### src/rtl/phj_pkg.sv
// Shared constants and helpers for the partitioned hash join datapath.
// Hash constants follow the murmur3 fmix32 finalizer.
package phj_pkg;

  localparam int unsigned TUPLE_W    = 64;
  localparam int unsigned KEY_W      = 32;
  localparam int unsigned HASH_W     = 32;
  localparam int unsigned NUM_STAGES = 4;

  localparam logic [HASH_W-1:0] FMIX_C1 = 32'h85EB_CA6B;
  localparam logic [HASH_W-1:0] FMIX_C2 = 32'hC2B2_AE35;

  function automatic logic [HASH_W-1:0] xorshift(input logic [HASH_W-1:0] h,
                                                 input int unsigned       sh);
    return h ^ (h >> sh);
  endfunction

endpackage

### src/rtl/tuple_hasher.sv
// Four-stage fmix32 hashing pipeline that tags each tuple with its index in the relation.
// One relation at a time: intake stalls after a last tuple until that tuple leaves.
module tuple_hasher
  import phj_pkg::*;
#(
  parameter logic [31:0] SEED     = 32'h0000_0000,
  parameter int unsigned SERIAL_W = 64
) (
  input  logic                clk,
  input  logic                reset,
  input  logic                in_valid,
  output logic                in_ready,
  input  logic [TUPLE_W-1:0]  in_data,
  input  logic                in_last,
  output logic                out_valid,
  input  logic                out_ready,
  output logic [TUPLE_W-1:0]  out_data,
  output logic [HASH_W-1:0]   out_hash,
  output logic                out_last,
  output logic [SERIAL_W-1:0] out_serialnum
);

  localparam int unsigned LastSt = NUM_STAGES - 1;

  logic [NUM_STAGES-1:0] valid_q;
  logic [NUM_STAGES-1:0] last_q;
  logic [TUPLE_W-1:0]    data_q   [NUM_STAGES];
  logic [HASH_W-1:0]     hash_q   [NUM_STAGES];
  logic [HASH_W-1:0]     hash_d   [NUM_STAGES];
  logic [SERIAL_W-1:0]   serial_q [NUM_STAGES];
  logic [SERIAL_W-1:0]   count_q, count_d;
  logic                  draining_q, draining_d;
  logic                  en, accept, last_out_xfer;

  // Whole pipeline moves in lockstep; only a stalled full output stage blocks it.
  assign en            = !valid_q[LastSt] || out_ready;
  assign in_ready      = en && !draining_q && !reset;
  assign accept        = in_valid && in_ready;
  assign last_out_xfer = valid_q[LastSt] && out_ready && last_q[LastSt];

  always_comb begin
    hash_d[0] = xorshift(in_data[KEY_W-1:0] ^ SEED, 16);
    hash_d[1] = hash_q[0] * FMIX_C1;
    hash_d[2] = xorshift(hash_q[1], 13) * FMIX_C2;
    hash_d[3] = xorshift(hash_q[2], 16);
  end

  always_comb begin
    count_d    = count_q;
    draining_d = draining_q;
    if (accept) begin
      count_d = count_q + SERIAL_W'(1);
      if (in_last) draining_d = 1'b1;
    end
    // Acceptance is blocked while draining, so this never collides with an accept.
    if (last_out_xfer) begin
      count_d    = '0;
      draining_d = 1'b0;
    end
  end

  always_ff @(posedge clk) begin
    if (reset) begin
      valid_q    <= '0;
      last_q     <= '0;
      count_q    <= '0;
      draining_q <= 1'b0;
      for (int i = 0; i < NUM_STAGES; i++) begin
        data_q[i]   <= '0;
        hash_q[i]   <= '0;
        serial_q[i] <= '0;
      end
    end else begin
      count_q    <= count_d;
      draining_q <= draining_d;
      if (en) begin
        valid_q     <= {valid_q[NUM_STAGES-2:0], accept};
        last_q      <= {last_q[NUM_STAGES-2:0], accept && in_last};
        data_q[0]   <= in_data;
        hash_q[0]   <= hash_d[0];
        serial_q[0] <= count_q;
        for (int i = 1; i < NUM_STAGES; i++) begin
          data_q[i]   <= data_q[i-1];
          hash_q[i]   <= hash_d[i];
          serial_q[i] <= serial_q[i-1];
        end
      end
    end
  end

  assign out_valid     = valid_q[LastSt];
  assign out_last      = last_q[LastSt];
  assign out_data      = data_q[LastSt];
  assign out_hash      = hash_q[LastSt];
  assign out_serialnum = serial_q[LastSt];

endmodule

### config.mk
export PLATFORM = asap7
export DESIGN_NAME = tuple_hasher
export DESIGN_NICKNAME = d
export VERILOG_FILES = /design/src/rtl/phj_pkg.sv /design/src/rtl/tuple_hasher.sv
export SDC_FILE = /design/constraint.sdc
export NUM_CORES = 2
export LEC_CHECK = 0
export BUFFER_PORTS_ARGS = -buffer_cell BUFx3_ASAP7_75t_R
export CORE_UTILIZATION = 53
export CORNER = BC
export CTS_CLUSTER_DIAMETER = 30
export DETAILED_ROUTE_END_ITERATION = 16
export GPL_TIMING_DRIVEN = 1
export PLACE_DENSITY = 0.7
export RECOVER_POWER = 25
export REMOVE_ABC_BUFFERS = 1
export SYNTH_ARGS = -nofsm -noshare
export SYNTH_HDL_FRONTEND = slang
export SYNTH_SLANG_ARGS = --single-unit
### constraint.sdc
# times in ps, capacitances in fF
create_clock -name clk -period 1070 [get_ports clk]
set_input_delay 53.5 -clock clk [delete_from_list [all_inputs] [get_ports clk]]
set_output_delay 53.5 -clock clk [all_outputs]
set_load 0.5 [all_outputs]
==> results_dict.tcl <==
set metrics [dict create \
    cts_setup_buffers 0 \
    crit_path_most_repeated_cell "MAJx2_ASAP7_75t_R" \
    cp-end-kind "register" \
    dieHeight_um 35.7 \
    worst-setup-path-type "register to register" \
    post_drt_via_cell_ratio 7.59 \
    m3_length_um 5760 \
    status "complete, but fails checks" \
    place_ws_ps 215 \
    synth.yosys.warnings 1 \
    min_period_ps 872 \
    crit_arrival_ps 935 \
    cts_hold_repair.buffers 132 \
    mostFrequentLayoutCells "INVx1_ASAP7_75t_R (702), DFFHQNx1_ASAP7_75t_R (697), OAI22x1_ASAP7_75t_R (523)" \
    total_via_count_in_the_routed_design 35700 \
    antenna_diode_count 0 \
    totalWireLength_um 11400 \
    syn_area_per_cell_um2 0.144 \
    worst_case_headroom_to_the_max_slew_limit_pct -102 \
    detail-route-antenna-nets 0 \
    hpwl_um 8630 \
    timing.reg2reg.setup_slack_ps 198 \
    failed_checks "capacitance limit, slew limit" \
    min_delay_path_depth 4 \
    mostFrequentLayoutCell "INVx1_ASAP7_75t_R" \
    initial_core_util_pct 53.5 \
    insertion_delay_ps 82 \
    design.die.area_um2 1280 \
    number_of_global_route_vias_before_repair 33100 \
    maxClockFrequency_mhz 1150 \
    final.fill_count 5600 \
    critical_path_peak_fanout 21 \
    worst_setup_path_endpoint "hash_q[2][28]" \
    port_buffers 231 \
    htree_num_levels 2 \
    final-setup-viol-count 0 \
    critical-path-slowest-cell "FAx1_ASAP7_75t_R" \
    place_congestion 0.642 \
    drt-initial-drc-count 1120 \
    yosys_register_bits 697 \
    route.detailed.wl_per_inst_um 2.43 \
    post-route-worst-setup-slack_ps 198 \
    drc_errors 0 \
    die_width_um 35.7 \
    synth-seq-area-share_pct 33.7 \
    worst_max_slew_pin_slew_ps 645 \
    number_of_cells_traversed_by_the_worst_register_to_register_path 27 \
    drive_above_1_share_pct 34.0 \
    grt_first_pass_wirelength_um 17900 \
    worst_r2r_startpoint "hash_q[1][18]" \
    placedInstanceArea_um2 616 \
    synthTopCellsByArea "DFFHQNx1_ASAP7_75t_R (34%), OAI22x1_ASAP7_75t_R (13%), FAx1_ASAP7_75t_R (11%)" \
    cts.path.max_buffers 3 \
    worstSetupStartpointType "register" \
    tritoncts "done" \
    cp-startpoint "hash_q[1][18]" \
    grt_start_max_net_pins 104 \
    holdCritPathClass "primary input to register" \
    synthDistinctLibCells 36 \
    post_cts_resize_count 0 \
    netlist.top_cell.by_area "DFFHQNx1_ASAP7_75t_R" \
    drt_pre_antenna_iters 7 \
    timing_hold_violations_final 0 \
    tritoncts_num_sinks 697 \
    critical_path.reg2reg.endpoint "hash_q[2][28]" \
    finish.net_count 4758 \
    delay_of_the_slowest_cell_on_the_worst_path_ps 81 \
    final_worst_path_period_share_pct 81.5 \
    rows 124 \
    design.portCount 232 \
    skew_ps 10.7 \
    root_buffer "BUFx8_ASAP7_75t_R" \
    finalSetupTns_ps 0 \
    cts_inserted_buffers 38 \
    clkTransAtPathRegs_ps 23 \
    maxCapViolations 1 \
    grt_usage_pct 10.7 \
    synth_top_cell_area_share_pct 33.7 \
    area.growth.synth_to_final_pct 6.46 \
    m4_wirelength_from_detailed_routing_um 902 \
    post-route-cell-area_um2 642 \
    timing.critical_path.required_ps 1133 \
    syn-instance-count 4191 \
    mappedNetlistArea_um2 603 \
    slew_violations 74 \
    grt_overflow 0 \
    grt_setup_unrepaired "no" \
    routedLengthm2_um 4490 \
    coreArea_um2 1130 \
]
==> sequential cells by signal (all words and copies together) (netlist names) <==
name	count
draining_q	1
hash_q	127
serial_q	256
data_q	241
valid_q	4
last_q	4
count_q	64
==> worst max-delay path, delay by kind of cell, from the launching register on <==
family | cells | cell delay, ps
buffers and inverters | 4 | 106
adders and majority gates | 11 | 392
xor gates and xnor gates | 3 | 103
AOI/OAI and AO/OA | 7 | 139
and+or+nand+nor | 2 | 55
DFF | 1 | 47
==> Yosys cell counts, drive strengths merged <==
cell      n
INV     702
DFFHQN  697
OAI22   523
XNOR2   396
FA      324
BUF     247
XOR2    205
AND2    187
AO22    117
OR3      97
NOR2     87
AND3     83
MAJ      79
OA21     75
NAND2    73
AO21     71
OR2      62
OAI21    33
OR4      28
OA211    19
OR5      17
AOI21    15
AO221    10
AO32     10
OA22      7
AO211     5
NOR3      5
OA222     5
NAND3     4
AND4      2
AOI22     2
OA31      2
AOI221    1
OA33      1
==> kinds of logic (layout without fill, tap and decap cells) <==
kind of cell | after synthesis | count (layout) | synth area share, %
flip-flops | 697 | 697 | 33.7
AND/OR/NAND/NOR | 645 | 645 | 9.62
buffers and inverters | 949 | 1152 | 8.10
AO/OA/AOI/OAI | 896 | 896 | 19.9
adder cells (fa/ha/maj) | 403 | 403 | 12.7
XOR/XNOR | 601 | 601 | 16.0
==> per-stage QoR <==
stage               hold slack [ps]  utilization [%]  cells
floorplan                      34.6                -   3944
global placement               35.0             54.6   4503
detailed placement             35.2             54.6   4503
CTS                            1.98             57.1   4704
global route                   3.61             56.9   4705
finish                         7.58             56.9   4705
==> worst min path at each step <==
stage	endpoint	start	slack [ps]
floorplan	data_q[1][0]	data_q[0][0]	35
global placement	data_q[1][12]	data_q[0][12]	35
detailed placement	data_q[1][13]	data_q[0][13]	35
CTS	data_q[0][43]	in_data[43]	2
global route	valid_q[3]	reset	4
finish	data_q[0][49]	in_data[49]	8
==> routing by layer <==
metal	up-vias	part of all wire, %	track usage, %
M1	13400	-	-
M2	20500	39	26.2
M3	1625	50	22.2
M4	228	7.9	2.10
M5	4	2.5	1.75
M6	0	0.017	0
M7	-	0	0
==> area by class of cell <==
type	instances	area, µm²	share of cell area [%]
sequential	697	203	31.7
tap	311	9.07	1.41
clock buffer	60	16.7	2.60
clock inverter	9	1.49	0.232
inverter	702	30.7	4.78
multi-input combinational	2545	351	54.7
timing repair buffer	381	29.7	4.63
Power is left out: the tool's default activity adds up to more than one toggle a clock period on the data nets, which glitch-free logic cannot reach.
